$ cat src/rtl/det_window_reader.sv
// det_window_reader: window statistics over the detector model's fixed-point output.
// Each window of WINDOW accepted samples is reduced to min, max, peak-to-peak
// and floor mean. The result is handed off through a one-deep valid/ready buffer.
// A completed window that finds the buffer full and not draining is dropped,
// and the sticky overrun flag is set.
module det_window_reader #(
    parameter int WIDTH       = 16,
    parameter int WINDOW      = 64,
    parameter int LOG2_WINDOW = 6
) (
    input  logic             clk,
    input  logic             rst,
    input  logic             en,
    input  logic             samp_valid,
    input  logic [WIDTH-1:0] samp,
    output logic             res_valid,
    input  logic             res_ready,
    output logic [WIDTH-1:0] res_min,
    output logic [WIDTH-1:0] res_max,
    output logic [WIDTH:0]   res_pk2pk,
    output logic [WIDTH-1:0] res_mean,
    output logic             overrun,
    input  logic             clear_ovr
);

    // The sum needs LOG2_WINDOW guard bits so a full window cannot overflow.
    localparam int SUM_W = WIDTH + LOG2_WINDOW;

    generate
        if ((WINDOW < 2) || ((1 << LOG2_WINDOW) != WINDOW)) begin : g_bad_window
            $error("det_window_reader: WINDOW must be a power of two >= 2 equal to 2**LOG2_WINDOW");
        end
    endgenerate

    typedef enum logic {IDLE, ACC} state_t;

    function automatic logic signed [WIDTH-1:0] smin(input logic signed [WIDTH-1:0] a,
                                                     input logic signed [WIDTH-1:0] b);
        return (a < b) ? a : b;
    endfunction

    function automatic logic signed [WIDTH-1:0] smax(input logic signed [WIDTH-1:0] a,
                                                     input logic signed [WIDTH-1:0] b);
        return (a > b) ? a : b;
    endfunction

    state_t                  state;
    logic [LOG2_WINDOW-1:0]  count;
    logic signed [WIDTH-1:0] acc_min;
    logic signed [WIDTH-1:0] acc_max;
    logic signed [SUM_W-1:0] acc_sum;

    logic signed [WIDTH-1:0] samp_s;
    logic                    accept;
    logic                    first;
    logic                    last;
    logic                    load;
    logic                    drop;
    logic signed [WIDTH-1:0] nxt_min;
    logic signed [WIDTH-1:0] nxt_max;
    logic signed [SUM_W-1:0] nxt_sum;
    logic signed [WIDTH:0]   nxt_diff;

    assign samp_s = samp;

    // Next accumulator values, including the sample accepted this cycle.
    always_comb begin
        accept   = en && samp_valid;
        first    = (state == IDLE) || (count == '0);
        last     = accept && (count == LOG2_WINDOW'(WINDOW - 1));
        load     = last && (!res_valid || res_ready);
        drop     = last && res_valid && !res_ready;
        nxt_min  = acc_min;
        nxt_max  = acc_max;
        nxt_sum  = acc_sum;
        if (first) begin
            nxt_min = samp_s;
            nxt_max = samp_s;
            nxt_sum = SUM_W'(samp_s);
        end else begin
            nxt_min = smin(acc_min, samp_s);
            nxt_max = smax(acc_max, samp_s);
            nxt_sum = acc_sum + SUM_W'(samp_s);
        end
        // max >= min, so the WIDTH+1 bit difference is always non-negative.
        nxt_diff = (WIDTH + 1)'(nxt_max) - (WIDTH + 1)'(nxt_min);
    end

    // Enable FSM and window accumulators; dropping en discards the partial window.
    always_ff @(posedge clk or negedge rst) begin
        if (!rst) begin
            state   <= IDLE;
            count   <= '0;
            acc_min <= '0;
            acc_max <= '0;
            acc_sum <= '0;
        end else begin
            case (state)
                IDLE:    if (en)  state <= ACC;
                ACC:     if (!en) state <= IDLE;
                default: state <= IDLE;
            endcase
            if (!en) begin
                count   <= '0;
                acc_min <= '0;
                acc_max <= '0;
                acc_sum <= '0;
            end else if (accept) begin
                // count wraps from WINDOW-1 to 0, so the next sample starts a new window.
                count   <= count + LOG2_WINDOW'(1);
                acc_min <= nxt_min;
                acc_max <= nxt_max;
                acc_sum <= nxt_sum;
            end
        end
    end

    // One-deep result buffer with sticky overrun; set has priority over clear.
    always_ff @(posedge clk or negedge rst) begin
        if (!rst) begin
            res_valid <= 1'b0;
            res_min   <= '0;
            res_max   <= '0;
            res_pk2pk <= '0;
            res_mean  <= '0;
            overrun   <= 1'b0;
        end else begin
            if (load) begin
                res_valid <= 1'b1;
                res_min   <= nxt_min;
                res_max   <= nxt_max;
                res_pk2pk <= nxt_diff;
                // Arithmetic shift by LOG2_WINDOW, then truncate: floor(sum / WINDOW).
                res_mean  <= nxt_sum[LOG2_WINDOW +: WIDTH];
            end else if (res_ready) begin
                res_valid <= 1'b0;
            end
            if (drop) begin
                overrun <= 1'b1;
            end else if (clear_ovr) begin
                overrun <= 1'b0;
            end
        end
    end

endmodule

$ cat config.mk
export PLATFORM = asap7
export DESIGN_NAME = det_window_reader
export DESIGN_NICKNAME = d
export VERILOG_FILES = /design/src/rtl/det_window_reader.sv
export SDC_FILE = /design/constraint.sdc
export NUM_CORES = 1
export LEC_CHECK = 0
export ABC_AREA = 1
export BUFFER_PORTS_ARGS = -buffer_cell BUFx2_ASAP7_75t_R
export CORE_MARGIN = 1.2
export CORE_UTILIZATION = 66
export CORNER = BC
export CTS_CLUSTER_DIAMETER = 50
export CTS_CLUSTER_SIZE = 10
export DETAILED_ROUTE_END_ITERATION = 10
export GPL_ROUTABILITY_DRIVEN = 0
export PLACE_DENSITY = 0.95
export SLEW_MARGIN = 20
export SYNTH_ARGS = -nofsm -noshare
export SYNTH_HDL_FRONTEND = slang
export SYNTH_SLANG_ARGS = --single-unit
export TNS_END_PERCENT = 5
$ cat constraint.sdc
# times in ps, capacitances in fF
create_clock -name clk -period 910 [get_ports clk]
set_clock_uncertainty 10 [all_clocks]
set_input_delay 91 -clock clk [delete_from_list [all_inputs] [get_ports clk]]
set_output_delay 91 -clock clk [all_outputs]
set_load 1 [all_outputs]
# After elaboration in Yosys (flattened, before gate mapping)
# Index checks and enable logic that the tools add are counted.
word_totals:
  reg_bits: 128
  inputBits: 22
  out_inout_bits: 67
  wordCells: 49
op_classes:
  addsub: 3
  order_cmp: 2
  n_eq_ne: 2
  mux: 18
  bitwise: 1
  n_reduce_logical: 12
op_table:
  columns: ["operator", "n"]
  rows:
  - ["16-bit 2-to-1 mux", 8]
  - ["22-bit 2-to-1 mux", 3]
  - ["22-bit by 16-bit adder with 22-bit output", 1]
  - ["16-bit by 16-bit subtractor with 17-bit output", 1]
  - ["16-bit greater-than comparator", 1]
  - ["16-bit less-than comparator", 1]
  - ["6-bit 2-to-1 mux", 2]
  - ["6-bit by 1-bit adder with 6-bit output, second input constant", 1]
  - ["6-bit equality test, second input constant", 1]
  - ["6-bit zero test", 1]
  - ["1-bit logical AND", 5]
  - ["1-bit 2-to-1 mux", 5]
  - ["2-bit nonzero test", 2]
  - ["1-bit zero test", 2]
  - ["1-bit logical OR", 2]
  - ["2-bit by 1-bit inequality test with 1-bit output, second input constant", 1]
  - ["1-bit inverter", 1]

# Logic depth before layout (Yosys ltp)
# Gate-level depths: netlist (run 1).
logic_depth:
  word_depth: 5
  depth_mapped: 22
  ltp_nobuf: 20

# Worst setup path after synthesis (run 1)
# No wires, ideal clock.
synth_timing:
  path_kind: "input port to flip-flop"
  startpoint: "input port samp[11]"
  endpoint: "register res_pk2pk[14]"
  setup_ps: 15.6
  arrival_time_ps: 393.9
  required_ps: 884.4
  slack_ps: 490.5
  cell_stages: 20
  path_buffers: 2
  path_cell_list: "BUFx6f > XOR2x1 > NAND2x1 > NOR2x1 > OAI21x1 > INVx1 > NOR2x1 > AOI21x1 > BUFx6f > NAND2x1 > NAND2x1 > INVx1 > NOR2x2 > FAx1 > NAND2x1 > AOI21x1 > AOI21x1 > OAI21x1 > XOR2x1 > OAI21x1"
synth_between:
  elab_chain_cells: 4
  word_cells_on_any_way: 7
  cone_classes: "add/sub (1); order compare (2); mux (4)"
synth_rtl:
  columns: ["element", "line_no", "source"]
  rows:
  - ["start: declaration", "15", "input logic [WIDTH-1:0] samp,"]
  - ["16-bit greater-than comparator / 16-bit less-than comparator (equally long branches)", "44, 39", null]
  - ["16-bit 2-to-1 mux, on equally long branches", "44, 39", null]
  - ["16-bit 2-to-1 mux", "76", "if (first) begin"]
  - ["16-bit by 16-bit subtractor with 17-bit output (*)", "86", "nxt_diff = (WIDTH + 1)'(nxt_max) - (WIDTH + 1)'(nxt_min);"]
  - ["end signal: assignment", "132", "res_pk2pk <= nxt_diff;"]
  - ["end: declaration", "20", "output logic [WIDTH:0] res_pk2pk,"]
# Every way passes the cells marked *; elsewhere a longest branch is shown, timed or not.
# A chain may end at the register's enable or synchronous reset.

# Worst setup path after layout (run 1)
layout_timing:
  startpoint: "register count[1]"
  endpoint: "register res_pk2pk[12]"
layout_between:
  elab_chain_cells: 4
  word_cells_on_any_way: 8
  cone_classes: "add/sub (1); eq/ne (1); mux (2); reduce/logical (4)"
layout_rtl:
  columns: ["element", "line_no", "source"]
  rows:
  - ["start: declaration", "48", "logic [LOG2_WINDOW-1:0] count;"]
  - ["start signal: assignment", "110", "count <= count + LOG2_WINDOW'(1);"]
  - ["6-bit zero test", "69", "first = (state == IDLE) || (count == '0);"]
  - ["1-bit logical OR", "69", null]
  - ["16-bit 2-to-1 mux", "76", null]
  - ["16-bit by 16-bit subtractor with 17-bit output", "86", null]
# Several ways; a longest one is shown, not always the timed one.

==> impl.org, run 1 <==
** Floorplanning
- Die area :: approximately 320 um^2
- Core region area :: between 200 and 250 um^2
- Number of top-level pins :: 89
- Initial core utilization :: 0.673
- Vertical die dimension :: ~18 um
- Die outline width :: ~18 um
- Row generation in the floorplan step produced 56 rows.

** Worst setup path
- The worst register-to-register path ends at res_pk2pk[12].
- Required time of the critical path :: 946 ps
- The most numerous cell type found on the critical path is NAND2x1_ASAP7_75t_R.
- Along the worst path, the maximum fanout reaches 33.
- Crit. End Element :: flip-flop
- For flop-to-flop paths, the worst setup slack is about 350 ps.
- Type of origin of the critical path :: flip-flop
- The number of buffers and inverters on the critical path is 2.
- Worst path top cell family by delay :: simple AND/OR/NAND/NOR gates
- Arrival time at the worst endpoint :: ~600 ps
- Path depth of the worst reg2reg path :: 18
- In this design, the stage delay of the slowest critical-path cell is roughly 70 ps.
- Slowest cell on crit path :: INVx1_ASAP7_75t_R
- Startpoint of the most critical register-to-register path :: count[1]
- The setup path with the least slack is of type reg -> reg.
- Cells along the critical path :: NAND2x1 > NOR2x1 > AOI21x1 > BUFx3 > INVx1 > AOI21x1 > NAND2x1 > NOR2x1 > NAND2x1 > NAND2x1 > NOR2x2 > FAx1 > NAND2x1 > AOI21x1 > NAND3x1 > NAND2x1 > XOR2x1 > AOI21x1

** Timing
- Fin. Hold Viols :: 0
- Headroom to the max-slew limit came out at 0.235.
- Adding up every negative setup slack in the final design gives 0 ps.
- For the finished layout, the period the worst path requires is 558 ps.
- At the pin with the least slew margin, the transition time is around 240 ps.
- Dividing the final minimum period by the clock period gives 0.613.
- Count of endpoints failing setup in the final report :: 0
- Unrepaired setup endpoints after global routing :: no
- Final Slew Violations :: 0
- Max Clock Freq :: between 1500 and 2000 MHz

** Synthesis
- Of the total synthesized cell area, the portion taken by AND, OR, NAND and NOR gates is 0.263.
- Cells after synthesis :: roughly 1200
- Area of the mapped netlist :: about 160 um^2
- Synthesized-area fraction occupied by ao, oa, aoi and oai cells :: 0.214
- Mean area per synthesized cell :: about 0.13 um^2
- Of the total synthesized cell area, the portion taken by full adders, half adders and majority gates is 0.00647.
- Sequential area share after synthesis :: 0.310
- In the post-synthesis netlist, the biggest area contributors are DFFASRHQNx1_ASAP7_75t_R 31%, NAND2x1_ASAP7_75t_R 9.8%, NOR2x1_ASAP7_75t_R 9.1%.
- Share of Yosys cell area claimed by the top area cell type :: 0.310
- Largest area contributor in the synthesized netlist :: DFFASRHQNx1_ASAP7_75t_R
- Counting flops with an async set or reset pin after synthesis yields a share of 1.00.
- Xor and xnor area share after synthesis :: 0.112
- Among all flip-flop cells after synthesis, the most frequent one is DFFASRHQNx1_ASAP7_75t_R.
- By area, the combinational part of the netlist is dominated by simple AND/OR/NAND/NOR gates.
- Register bit count reported by yosys :: 127
- Yosys Warn Count :: 1
- Number of library cell types mapped by synthesis :: 34

** Layout
- Number of inserted diodes :: 0
- Commonest non-fill, non-tap cell in the layout :: INVx1_ASAP7_75t_R
- Relative to the synthesized area, the layout overhead comes to 9.82%.
- Final design utilization :: 0.739
- The net count of the finished layout is roughly 1400.
- Fraction of final layout cells sized beyond drive strength 1 :: 0.206
- Highest-count cells in the layout ignoring fill and taps :: 197 x INVx1_ASAP7_75t_R, 174 x NAND2x1_ASAP7_75t_R, 162 x NOR2x1_ASAP7_75t_R, 127 x DFFASRHQNx1_ASAP7_75t_R, 127 x TIEHIx1_ASAP7_75t_R

** Clock network
- No sink is reached through more buffers than the 2 on the longest clock path.
- TritonCTS built the clock tree.
- TritonCTS created 17 clock buffers.
- The number of hold buffers added after CTS was 0.
- Clock latency at the later pin of the worst-skew pair :: approximately 64 ps
- For this design, the sink count on the clock tree is around 130.
- Level count of the clock H-tree :: 4
- The cell sitting at the root of the clock tree is a BUFx4_ASAP7_75t_R.
- After clock tree synthesis, the setup repair step added 0 buffers.
- In this run, post-CTS repair resized a total of 0 instances.
- Clock-pin slew was measured on the worst setup and hold paths at between 10 and 15 ps.

** Outcome
- Result of the run :: completed

** Place
- Number of I/O port buffers :: 87
- Once detailed placement completed, the half-perimeter wirelength came to between 2000 and 3000 um.

** Routing
- The count of nets left with antenna violations once routing finished came out at 0.
- For this run, design rule violations remaining after detail routing come to 0.
- Number of iterations in the first detailed-routing pass :: 4
- First DRT Iteration DRCs :: between 200 and 300
- Vias after detailed routing :: about 11000
- Routed WL :: 3380 um
- After detailed routing, the average wire length per cell comes to around 2.2 um.
- Using the TritonRoute via totals, the vias-per-cell ratio works out to between 7 and 8.

** Power
- Summed over all cells, the static leakage comes to slightly below 100 nW.
- Power per unit of standard cell area :: between 3000 and 4000 mW/mm^2
- Across the VDD grid, the largest voltage drop is around 1400 uV.

** GRT
- Maximum number of pins on one net before global-route repair :: 85
- All-layer global routing usage :: 0.129
- Number of global-route vias before repair :: about 10000
- Wire length of the first global-routing pass :: approximately 5300 um
- Residual overflow from global routing :: 0

** Min path
- Start point of the worst min-delay path :: en
- The tightest min-delay check is of the in -> reg type.
- Hold worst-path end :: state
- Along the worst hold path, the cell count comes to 1.

** Job
- The tool flagged a number of max-cap violations equal to 0.
## area by class of cell
type                       instances  area (um^2)
clock buffer                      20         3.91
clock inverter                    12         1.60
fill                            1020         60.3
inverter                         201         8.85
multi-input combinational        845         92.6
sequential                       127         48.1
tap                              112         3.27
tie                              128         5.60
timing repair buffer              92         6.85
## metrics by stage
stage                     cell area [um^2]  hold WS (ps)  power, mW  std cells  setup slack, ps
after floorplan                        161          34.0      0.375       1362              490
after global placement                 165          35.3      0.392       1504              393
after detailed placement               165          36.2      0.396       1505              381
after CTS                              171          20.4      0.626       1537              376
after global routing                   171          19.4      0.644       1537              343
final                                  171          21.2      0.629       1537              352
## report_power, final
group          internal [mW]  total (mW)  switching, mW  leakage, nW
registers              0.156       0.167         0.0113         14.3
clock network          0.130       0.232          0.103         4.63
logic                 0.0897       0.230          0.140         80.1
total                  0.375       0.629          0.254         99.1
## per-layer routing
metal	track usage	wire length [um]	part of all wire
M4	0.0290	481	0.14
M6	0	0	0
M3	0.274	1760	0.52
M7	0	0	0
M5	0.0266	79	0.023
M2	0.297	1050	0.31
## worst max path at each step
stage | startpoint | to | slack, ps | cells after the start
6_report | count[1] | res_pk2pk[12] | 352 | 18
5_1_grt | count[1] | res_pk2pk[12] | 343 | 18
4_1_cts | count[1] | res_pk2pk[14] | 376 | 18
3_5_place_dp | count[1] | res_pk2pk[14] | 381 | 18
3_3_place_gp | count[1] | res_pk2pk[12] | 393 | 18
2_1_floorplan | samp[11] | res_pk2pk[14] | 490 | 20
## synthesized netlist by cell type (2+ instances only)
master	count
XOR2x2_ASAP7_75t_R	38
XOR2x1_ASAP7_75t_R	26
FAx1_ASAP7_75t_R	3
NAND3x1_ASAP7_75t_R	12
BUFx2_ASAP7_75t_R	33
BUFx6f_ASAP7_75t_R	15
INVx2_ASAP7_75t_R	4
XNOR2x2_ASAP7_75t_R	39
OAI22x1_ASAP7_75t_R	19
OA21x2_ASAP7_75t_R	12
XNOR2x1_ASAP7_75t_R	3
OR2x2_ASAP7_75t_R	5
NOR3x1_ASAP7_75t_R	2
NAND2x2_ASAP7_75t_R	26
BUFx3_ASAP7_75t_R	8
AOI21x1_ASAP7_75t_R	61
INVx1_ASAP7_75t_R	197
OAI21x1_ASAP7_75t_R	67
AO22x1_ASAP7_75t_R	22
MAJx2_ASAP7_75t_R	3
AND3x1_ASAP7_75t_R	9
DFFASRHQNx1_ASAP7_75t_R	127
NOR2x2_ASAP7_75t_R	8
NOR2x1_ASAP7_75t_R	162
AO21x1_ASAP7_75t_R	92
AOI22x1_ASAP7_75t_R	4
AND2x2_ASAP7_75t_R	35
AO32x1_ASAP7_75t_R	21
NAND2x1_ASAP7_75t_R	174
BUFx4f_ASAP7_75t_R	5
## cell families after synthesis
family / after synthesis
and+or+nand+nor: 433
AOI/OAI and AO/OA: 300
buffers and inverters: 262
DFF: 127
xor gates and xnor gates: 106
adders and majority gates: 6
other: 2
## sequential cells by signal (all words and copies together), names as in the netlist
| name | count |
|---|---|
| res_max | 16 |
| state | 1 |
| acc_max | 16 |
| overrun | 1 |
| acc_sum | 22 |
| res_pk2pk | 16 |
| res_mean | 16 |
| res_valid | 1 |
| count | 6 |
| res_min | 16 |
| acc_min | 16 |
Power figures use the tool's default switching activity.
==> run 2: changes to the inputs <==
--- a/config.mk
+++ b/config.mk
@@ -8,13 +8,13 @@
 export ABC_AREA = 1
 export BUFFER_PORTS_ARGS = -buffer_cell BUFx2_ASAP7_75t_R
 export CORE_MARGIN = 1.2
-export CORE_UTILIZATION = 66
+export CORE_UTILIZATION = 56
 export CORNER = BC
 export CTS_CLUSTER_DIAMETER = 50
 export CTS_CLUSTER_SIZE = 10
 export DETAILED_ROUTE_END_ITERATION = 10
 export GPL_ROUTABILITY_DRIVEN = 0
-export PLACE_DENSITY = 0.95
+export PLACE_DENSITY = 0.91
 export SLEW_MARGIN = 20
 export SYNTH_ARGS = -nofsm -noshare
 export SYNTH_HDL_FRONTEND = slang
==> constraint.sdc (replaced) <==
# times in ps, capacitances in fF
create_clock -name clk -period 480 [get_ports clk]
set_clock_uncertainty 10 [all_clocks]
set_input_delay 48 -clock clk [delete_from_list [all_inputs] [get_ports clk]]
set_output_delay 48 -clock clk [all_outputs]
set_load 1 [all_outputs]
==> run 2 against run 1 <==
Net effect:
- first-iteration DRC count is 16% lower
- cell count is 1.9% higher
- sequential share of layout area is 0.25 points lower
- sequential power is 89% higher
- global-route usage is 1.5 points lower
- flip-flop and latch count stayed put
- total power is 88% higher
- clock power is 85% higher
- design area is 0.90% higher
- worst hold slack worse by 19 ps
==> impl.org, run 2 (synthesized netlist as in run 1, its figures left out) <==
** Power
- The overall power came to 1.18 mW (was 629 uW).
- Leakage power summed over all cells :: 100 nW (was 99.1 nW)
- Worst-case vdd ir drop :: 3230 uV (was 1430 uV)
- The power density of the placed cells was 6860 mW/mm^2 (was 3680 mW/mm^2).

** Worst setup path
- Cells along the critical path: XOR2x2 > NAND2x1 > NOR2x1 > OAI21x1 > INVx1 > NOR2x1 > AOI21x1 > BUFx3 > NAND2x1 > NAND2x1 > INVx1 > NOR2x1 > NOR2x1 > NAND2x2 > NOR2x1 > AOI21x1 > OAI21x1 > XOR2x1 > OAI21x1 (was NAND2x1 > NOR2x1 > AOI21x1 > BUFx3 > INVx1 > AOI21x1 > NAND2x1 > NOR2x1 > NAND2x1 > NAND2x1 > NOR2x2 > FAx1 > NAND2x1 > AOI21x1 > NAND3x1 > NAND2x1 > XOR2x1 > AOI21x1).
- The critical path's most frequent cell is NOR2x1_ASAP7_75t_R (was NAND2x1_ASAP7_75t_R).
- Worst path top cell family by delay :: simple AND/OR/NAND/NOR gates (unchanged)
- Worst-path maximum fanout :: 10 (was 33)
- The worst path arrival time came to 458 ps (was 594 ps).
- The kind of start point of the critical path was a flip-flop (unchanged).
- The critical path endpoint category was a flip-flop (unchanged).
- Slowest cell on crit path :: DFFASRHQNx1_ASAP7_75t_R (was INVx1_ASAP7_75t_R)
- Max incr delay on CP :: 61 ps (was 70 ps)
- The critical path class was reg -> reg (unchanged).
- Combined buffer and inverter count along the critical path :: 3 (was 2)
- The required time reported for the critical path endpoint is 518 ps (was 946 ps).

** Min path
- HP Class :: in -> reg (unchanged)

** Routing
- The post-detailed-routing wire length is 3390 um (was 3380 um).
- The routed length per placed instance is 2.17 um (was 2.20 um).
- Amount of wire on M3 after detailed routing :: 1800 um (was 1760 um)
- Vias after detailed routing :: 11200 (was 11400)
- Number of design rule violations left after detail routing :: 0 (unchanged)
- DRT antenna net count :: 0 (unchanged)
- First DRT Iteration DRCs :: 249 (was 298)
- The amount of wire on M4 after detailed routing is 415 um (was 481 um).
- Detailed-routing wirelength on M2 :: 1070 um (was 1050 um)
- Via/cell ratio :: 7.17 (was 7.44)
- Number of iterations in the first detailed-routing pass :: 4 (unchanged)

** Clock network
- Level count of the clock H-tree :: 4 (unchanged)
- The count of clock tree sinks was 127 (unchanged).
- Clock root buffer :: BUFx4_ASAP7_75t_R (unchanged)
- Clock edge transition at the registers on the reported setup and hold paths :: 14 ps (about the same)
- The latest clock arrival within the worst-skew pair was 64 ps (about the same).
- TritonCTS clock tree :: done (unchanged)
- Bufs on Longest Clock Path :: 2 (unchanged)
- Post-CTS Setup Repair Bufs :: 0 (unchanged)
- The number of buffers created by CTS was 17 (unchanged).

** Floorplanning
- Initial core utilization :: 0.570 (was 0.673)
- Number of top-level pins :: 89 (unchanged)
- Placement row count :: 61 (was 56)
- Die area :: 363 um^2 (was 315 um^2)
- The y dimension of the die is 19.1 um (was 17.7 um).
- Core region area :: 273 um^2 (was 231 um^2)
- Die outline width :: 19.1 um (was 17.7 um)

** Place
- The total instance count after detailed placement came to 1526 (was 1505).
- DP Wirelength :: 2580 um (was 2510 um)
- Cell Area, Placed :: 167 um^2 (was 165 um^2)
- Number of I/O port buffers :: 87 (unchanged)

** Timing
- Fin crit period :: 420 ps (was 558 ps)
- The final-report setup violation count was 0 (unchanged).
- Unrepaired setup endpoints after global routing :: no (unchanged)
- The headroom to the max-slew limit came to 0.399 (was 0.235).
- Slew @ Worst Pin :: 192 ps (was 245 ps)
- Max Clock Freq :: 2380 MHz (was 1790 MHz)
- Part of the cycle the worst path needs :: 0.876 (was 0.613)
- Final Slew Violations :: 0 (unchanged)
- Fin. Hold Viols :: 0 (unchanged)
- The sum of negative setup slack is 0 ps (unchanged).

** GRT
- Wire length of the first global-routing pass :: 5340 um (was 5290 um)
- Maximum number of pins on one net before global-route repair :: 70 (was 85)
- All-layer global routing usage :: 0.114 (was 0.129)
- Number of global-route vias before repair :: 10400 (was 10200)
- The total congestion overflow after global routing was 0 (unchanged).

** Outcome
- Result of the run: completed (unchanged).

** Layout
- Fraction of final layout cells sized beyond drive strength 1 :: 0.217 (was 0.206)
- Register ranked first by flip-flop count :: acc_sum (unchanged)
- Highest-count cells in the layout ignoring fill and taps :: 197 x INVx1_ASAP7_75t_R, 174 x NAND2x1_ASAP7_75t_R, 162 x NOR2x1_ASAP7_75t_R, 127 x DFFASRHQNx1_ASAP7_75t_R, 127 x TIEHIx1_ASAP7_75t_R (unchanged)
- The final net count was 1456 (was 1437).
- Final design utilization :: 0.631 (was 0.739)
- Post-layout instance count excluding filler cells :: 1566 (was 1537)
- Commonest non-fill, non-tap cell in the layout :: INVx1_ASAP7_75t_R (unchanged)
- Area overhead of the layout relative to synthesis :: 10.8% (was 9.82%)
- The flip-flop count of the largest register after layout came to 22 (unchanged).
- Post-layout instance area :: 172 um^2 (was 171 um^2)
- The antenna diode instance count is 0 (unchanged).

** Job
- Max capacitance violation total :: 0 (unchanged)
-- run 2: changes by cell type in the layout (fill, tap and decap cells not counted) --
| cell | previous run | this run |
|---|---|---|
| BUFx12_ASAP7_75t_R | 2 | 1 |
| INVx4_ASAP7_75t_R | 2 | 1 |
| BUFx3_ASAP7_75t_R | 5 | 15 |
| BUFx2_ASAP7_75t_R | 87 | 95 |
| CKINVDCx5p33_ASAP7_75t_R | 1 | 0 |
| BUFx6f_ASAP7_75t_R | 1 | 2 |
| INVx3_ASAP7_75t_R | 2 | 3 |
| INVx5_ASAP7_75t_R | 6 | 8 |
-- run 2: per-stage QoR --
stage	worst slack, ps	hold WS (ps)
5_1_grt	43.9	1.60
2_1_floorplan	99.7	21.1
4_1_cts	68.3	1.80
3_3_place_gp	58.4	35.6
6_report	59.5	2.21
3_5_place_dp	52.2	36.5
-- run 2: repair_timing --
action / CTS / global route
resized for setup: 0 / 0
endpoints found under the hold margin: 17 / 1
hold buffers: 7 / 1
-- run 2: report_power, final --
group	switching, mW	leakage [nW]	internal, mW
logic	0.265	81.5	0.173
clock network	0.196	4.46	0.233
registers	0.0218	14.3	0.295
-- run 2: path summary, 6_finish.rpt --
check	from	endpoint	slack, ps	depth (start not counted)
worst max register to register	acc_min[14]	res_pk2pk[14]	60	19
worst max-delay path	acc_min[14]	res_pk2pk[14]	60	19
max in group asynchronous	rst	acc_sum[0]	350	4
worst min register to register	acc_sum[15]	acc_sum[15]	37	1
min in group asynchronous	rst	res_pk2pk[2]	5	3
worst min-delay path	en	count[5]	2	3
-- run 2: cell type report --
class	count	area (um^2)
fill	1275	101
multi-input combinational	845	92.6
sequential	127	48.1
inverter	201	8.85
timing repair buffer	111	8.46
tie	128	5.60
clock buffer	19	3.67
tap	122	3.56
clock inverter	13	1.47
-- run 2: layer usage --
layer | part of all wire | GRT usage | up-vias
M1 | - | - | 4084
M2 | 0.32 | 0.249 | 6138
M3 | 0.53 | 0.251 | 894
M4 | 0.12 | 0.0244 | 113
M5 | 0.030 | 0.0282 | 2
M6 | 0 | 0 | 0
M7 | 0 | 0 | -
-- run 2: worst register-to-register path, delay by kind of cell (launching register included) --
family          cells  stage delay (ps)
simple gates        9              139
compound gates      5               81
buf+inv             3               61
flops               1               61
xor+xnor            2               54
==> run 3: changes to the inputs <==
--- a/config.mk
+++ b/config.mk
@@ -8,13 +8,14 @@
 export ABC_AREA = 1
 export BUFFER_PORTS_ARGS = -buffer_cell BUFx2_ASAP7_75t_R
 export CORE_MARGIN = 1.2
-export CORE_UTILIZATION = 56
+export CORE_UTILIZATION = 57
 export CORNER = BC
+export CTS_BUF_LIST = BUFx8_ASAP7_75t_R
 export CTS_CLUSTER_DIAMETER = 50
 export CTS_CLUSTER_SIZE = 10
 export DETAILED_ROUTE_END_ITERATION = 10
 export GPL_ROUTABILITY_DRIVEN = 0
-export PLACE_DENSITY = 0.91
+export PLACE_DENSITY = 0.92
 export SLEW_MARGIN = 20
 export SYNTH_ARGS = -nofsm -noshare
 export SYNTH_HDL_FRONTEND = slang
==> run 3 against run 2 <==
Net effect:
- design area shrank 0.41%
- cell count fell by 0.64%
- total power down 4.1%
- non-clock buffer count decreased by 8
- core utilization up 1.2 points
- via count shrank 0.62%
- combinational power about the same
- worst setup slack worse by 9.1 ps
- maximum frequency fell by 2.1%
- sequential power barely moved
- sequential share of layout area grew 0.11 points
==> impl.org, run 3 (synthesized netlist as in run 1, its figures left out) <==
** Outcome
- Result of the run: completed (unchanged).

** Worst setup path
- Worst-path maximum fanout :: 11 (was 10)
- The kind of start point of the critical path was a flip-flop (unchanged).
- Cells along the critical path: NAND2x1 > NOR2x1 > AOI21x1 > INVx1 > AOI21x1 > NAND2x1 > NOR2x1 > NAND2x1 > NAND2x1 > NOR2x2 > FAx1 > NAND2x1 > AOI21x1 > AOI21x1 > XOR2x2 > AO21x1 (was XOR2x2 > NAND2x1 > NOR2x1 > OAI21x1 > INVx1 > NOR2x1 > AOI21x1 > BUFx3 > NAND2x1 > NAND2x1 > INVx1 > NOR2x1 > NOR2x1 > NAND2x2 > NOR2x1 > AOI21x1 > OAI21x1 > XOR2x1 > OAI21x1).
- The worst path arrival time was 454 ps (was 458 ps).
- The worst setup slack for register-to-register paths is 50 ps (was 60 ps).
- The number of buffer and inverter stages on the critical path came to 1 (was 3).
- Crit. End Element :: flip-flop (unchanged)
- Worst reg2reg path endpoint :: res_pk2pk[6] (was res_pk2pk[14])
- Max incr delay on CP :: 54 ps (was 61 ps)
- Required time of the critical path :: 505 ps (was 518 ps)
- The cell family contributing the most delay on the critical path is simple AND/OR/NAND/NOR gates (unchanged).
- The critical path's most frequent cell is NAND2x1_ASAP7_75t_R (was NOR2x1_ASAP7_75t_R).
- Type of the setup path with the least slack :: reg -> reg (unchanged)
- Path depth of the worst reg2reg path :: 16 (was 19)
- The cell with the largest stage delay on the worst path was DFFASRHQNx1_ASAP7_75t_R (unchanged).
- Startpoint of the most critical register-to-register path :: count[1] (was acc_min[14])

** Timing
- The sum of negative setup slack was 0 ps (unchanged).
- Final Slew Violations :: 0 (unchanged)
- The final-report setup violation count was 0 (unchanged).
- Unrepaired setup endpoints after global routing :: no (unchanged)
- Slew Limit Headroom :: 0.402 (was 0.399)
- The final critical path time including I/O delays and setup is 430 ps (was 420 ps).
- The transition time at the pin with the least slew margin is 191 ps (was 192 ps).
- The achievable clock frequency was 2330 MHz (was 2380 MHz).
- The period utilization came to 0.895 (was 0.876).
- The final number of hold-violating endpoints is 0 (unchanged).

** Layout
- Number of inserted diodes :: 0 (unchanged)
- Highest-count cells in the layout ignoring fill and taps: 197 x INVx1_ASAP7_75t_R, 174 x NAND2x1_ASAP7_75t_R, 162 x NOR2x1_ASAP7_75t_R, 127 x DFFASRHQNx1_ASAP7_75t_R, 127 x TIEHIx1_ASAP7_75t_R (unchanged).
- The register ranked first by flip-flop count is acc_sum (unchanged).
- Number of fill cells :: 1194 (was 1275)
- The layout overhead on the synthesized area came to 10.4% (was 10.8%).
- Fraction of final layout cells sized beyond drive strength 1 :: 0.212 (was 0.217)
- Post-layout net count :: 1448 (was 1456)
- Post-layout instance count excluding filler cells :: 1556 (was 1566)
- Commonest non-fill, non-tap cell in the layout :: INVx1_ASAP7_75t_R (unchanged)
- Max FFs per register :: 22 (unchanged)

** Routing
- The post-detailed-routing wire length is 3340 um (was 3390 um).
- The per-cell via count in the routed design came to 7.17 (about the same).
- Number of iterations in the first detailed-routing pass :: 4 (unchanged)
- The number of design rule violations left after detail routing is 0 (unchanged).
- The number of nets with antenna violations after routing is 0 (unchanged).
- The count of vias placed by the detailed router came to 11200 (about the same).
- Detailed-routing wirelength on M2 :: 1070 um (about the same)
- The wire length on M3 came to 1730 um (was 1800 um).
- Total M4 wirelength after detailed routing :: 453 um (was 415 um)
- The routed length per placed instance came to 2.15 um (was 2.17 um).
- Routed signal wires occupy layers up through M6.
- The starting DRC count in detailed routing came to 250 (was 249).

** Floorplanning
- Vertical die dimension :: 18.9 um (was 19.1 um)
- The core area was 267 um^2 (was 273 um^2).
- Initial core utilization :: 0.583 (was 0.570)
- Number of top-level pins :: 89 (unchanged)
- Die outline width :: 18.9 um (was 19.1 um)
- Placement row count :: 60 (was 61)
- The floorplan die area is 358 um^2 (was 363 um^2).

** GRT
- All-layer global routing usage :: 0.112 (was 0.114)
- The global-route wire length before repair is 5290 um (was 5340 um).
- The number of global-route vias before repair was 10300 (was 10400).
- Maximum number of pins on one net before global-route repair :: 90 (was 70)
- The total congestion overflow after global routing is 0 (unchanged).

** Job
- The max-cap check violation count was 0 (unchanged).

** Place
- The detailed-placement wirelength estimate was 2560 um (was 2580 um).
- Number of I/O port buffers :: 87 (unchanged)
- Placed instance count :: 1522 (was 1526)

** Min path
- The launch instance of the worst min-delay path is clear_ovr (was en).
- The classification of the worst-slack hold path is in -> reg (unchanged).
- Cell count of the worst hold path :: 3 (unchanged)
- Hold worst-path end :: overrun (was count[5])

** Clock network
- The CTS tree is done (unchanged).
- Clock root buffer :: BUFx8_ASAP7_75t_R (was BUFx4_ASAP7_75t_R)
- The latest clock arrival within the worst-skew pair is 50 ps (was 64 ps).
- Level count of the clock H-tree :: 4 (unchanged)
- Post-CTS Setup Repair Bufs :: 0 (unchanged)
- The number of buffers created by CTS is 17 (unchanged).
- The count of clock tree sinks is 127 (unchanged).
- The maximum clock insertion buffer count was 2 (unchanged).
- The clock-pin slew of the registers on the worst-case setup and hold paths is 14 ps (about the same).

** Power
- Worst-case vdd ir drop :: 4650 uV (was 3230 uV)
- Leakage power summed over all cells :: 99.1 nW (was 100 nW)
- Power per unit of standard cell area :: 6610 mW/mm^2 (was 6860 mW/mm^2)
## run 3: cell types whose count changed in the layout (fill, tap and decap cells not counted), sizes merged
| cell | delta |
|---|---|
| BUF | -10 |
| CKINVDC | +2 |
## run 3: worst reg2reg max path, stage by stage (launching register included)
cell	delay, ps
DFFASRHQNx1_ASAP7_75t_R	54
NAND2x1_ASAP7_75t_R	19
NOR2x1_ASAP7_75t_R	13
AOI21x1_ASAP7_75t_R	40
INVx1_ASAP7_75t_R	26
AOI21x1_ASAP7_75t_R	18
NAND2x1_ASAP7_75t_R	12
NOR2x1_ASAP7_75t_R	47
NAND2x1_ASAP7_75t_R	18
NAND2x1_ASAP7_75t_R	20
NOR2x2_ASAP7_75t_R	16
FAx1_ASAP7_75t_R	38
NAND2x1_ASAP7_75t_R	12
AOI21x1_ASAP7_75t_R	20
AOI21x1_ASAP7_75t_R	14
XOR2x2_ASAP7_75t_R	26
AO21x1_ASAP7_75t_R	13
## run 3: stage by stage
stage	worst slack [ps]	power (mW)	instance area [um^2]	hold slack (ps)	util
3_5_place_dp	57.9	0.752	166	35.8	0.623
2_1_floorplan	99.7	0.711	161	21.1	-
4_1_cts	59.9	1.13	172	2.07	0.643
6_report	50.5	1.13	172	2.45	0.643
5_1_grt	42.2	1.16	172	1.92	0.643
3_3_place_gp	64.9	0.746	166	35.4	0.623
## run 3: worst max path at each step
stage / startpoint / end / depth (start not counted)
2_1_floorplan: acc_min[14] / res_pk2pk[14] / 19
3_3_place_gp: samp[14] / res_pk2pk[14] / 19
3_5_place_dp: samp[14] / res_pk2pk[14] / 19
4_1_cts: count[1] / res_pk2pk[6] / 16
5_1_grt: count[1] / res_pk2pk[12] / 16
6_report: count[1] / res_pk2pk[6] / 16
## run 3: cell type report
type | count | area, um^2 | area share
clock buffers | 17 | 2.97 | 0.0173
clock inverters | 15 | 2.14 | 0.0125
inverters | 201 | 8.85 | 0.0516
multi-input cells | 845 | 92.6 | 0.539
flip-flops and latches | 127 | 48.1 | 0.281
well taps | 120 | 3.50 | 0.0204
tie cells | 128 | 5.60 | 0.0326
repair buffers | 103 | 7.84 | 0.0457
## run 3: power breakdown
group / leakage, nW / total (mW) / internal [mW] / switching (mW)
clock: 3.78 / 0.382 / 0.183 / 0.198
combinational: 81.1 / 0.436 / 0.172 / 0.264
sequential: 14.3 / 0.316 / 0.294 / 0.0214
## run 3: what timing repair did
action	4_1_cts	5_1_grt
hold buffers	2	0
endpoints found under the hold margin	2	0
gates resized for setup	0	0
## run 3: layer usage
metal / vias up / global-route usage
M7: - / 0
M6: 0 / 0
M5: 4 / 0.0239
M4: 114 / 0.0271
M3: 921 / 0.243
M2: 6059 / 0.252
M1: 4063 / -
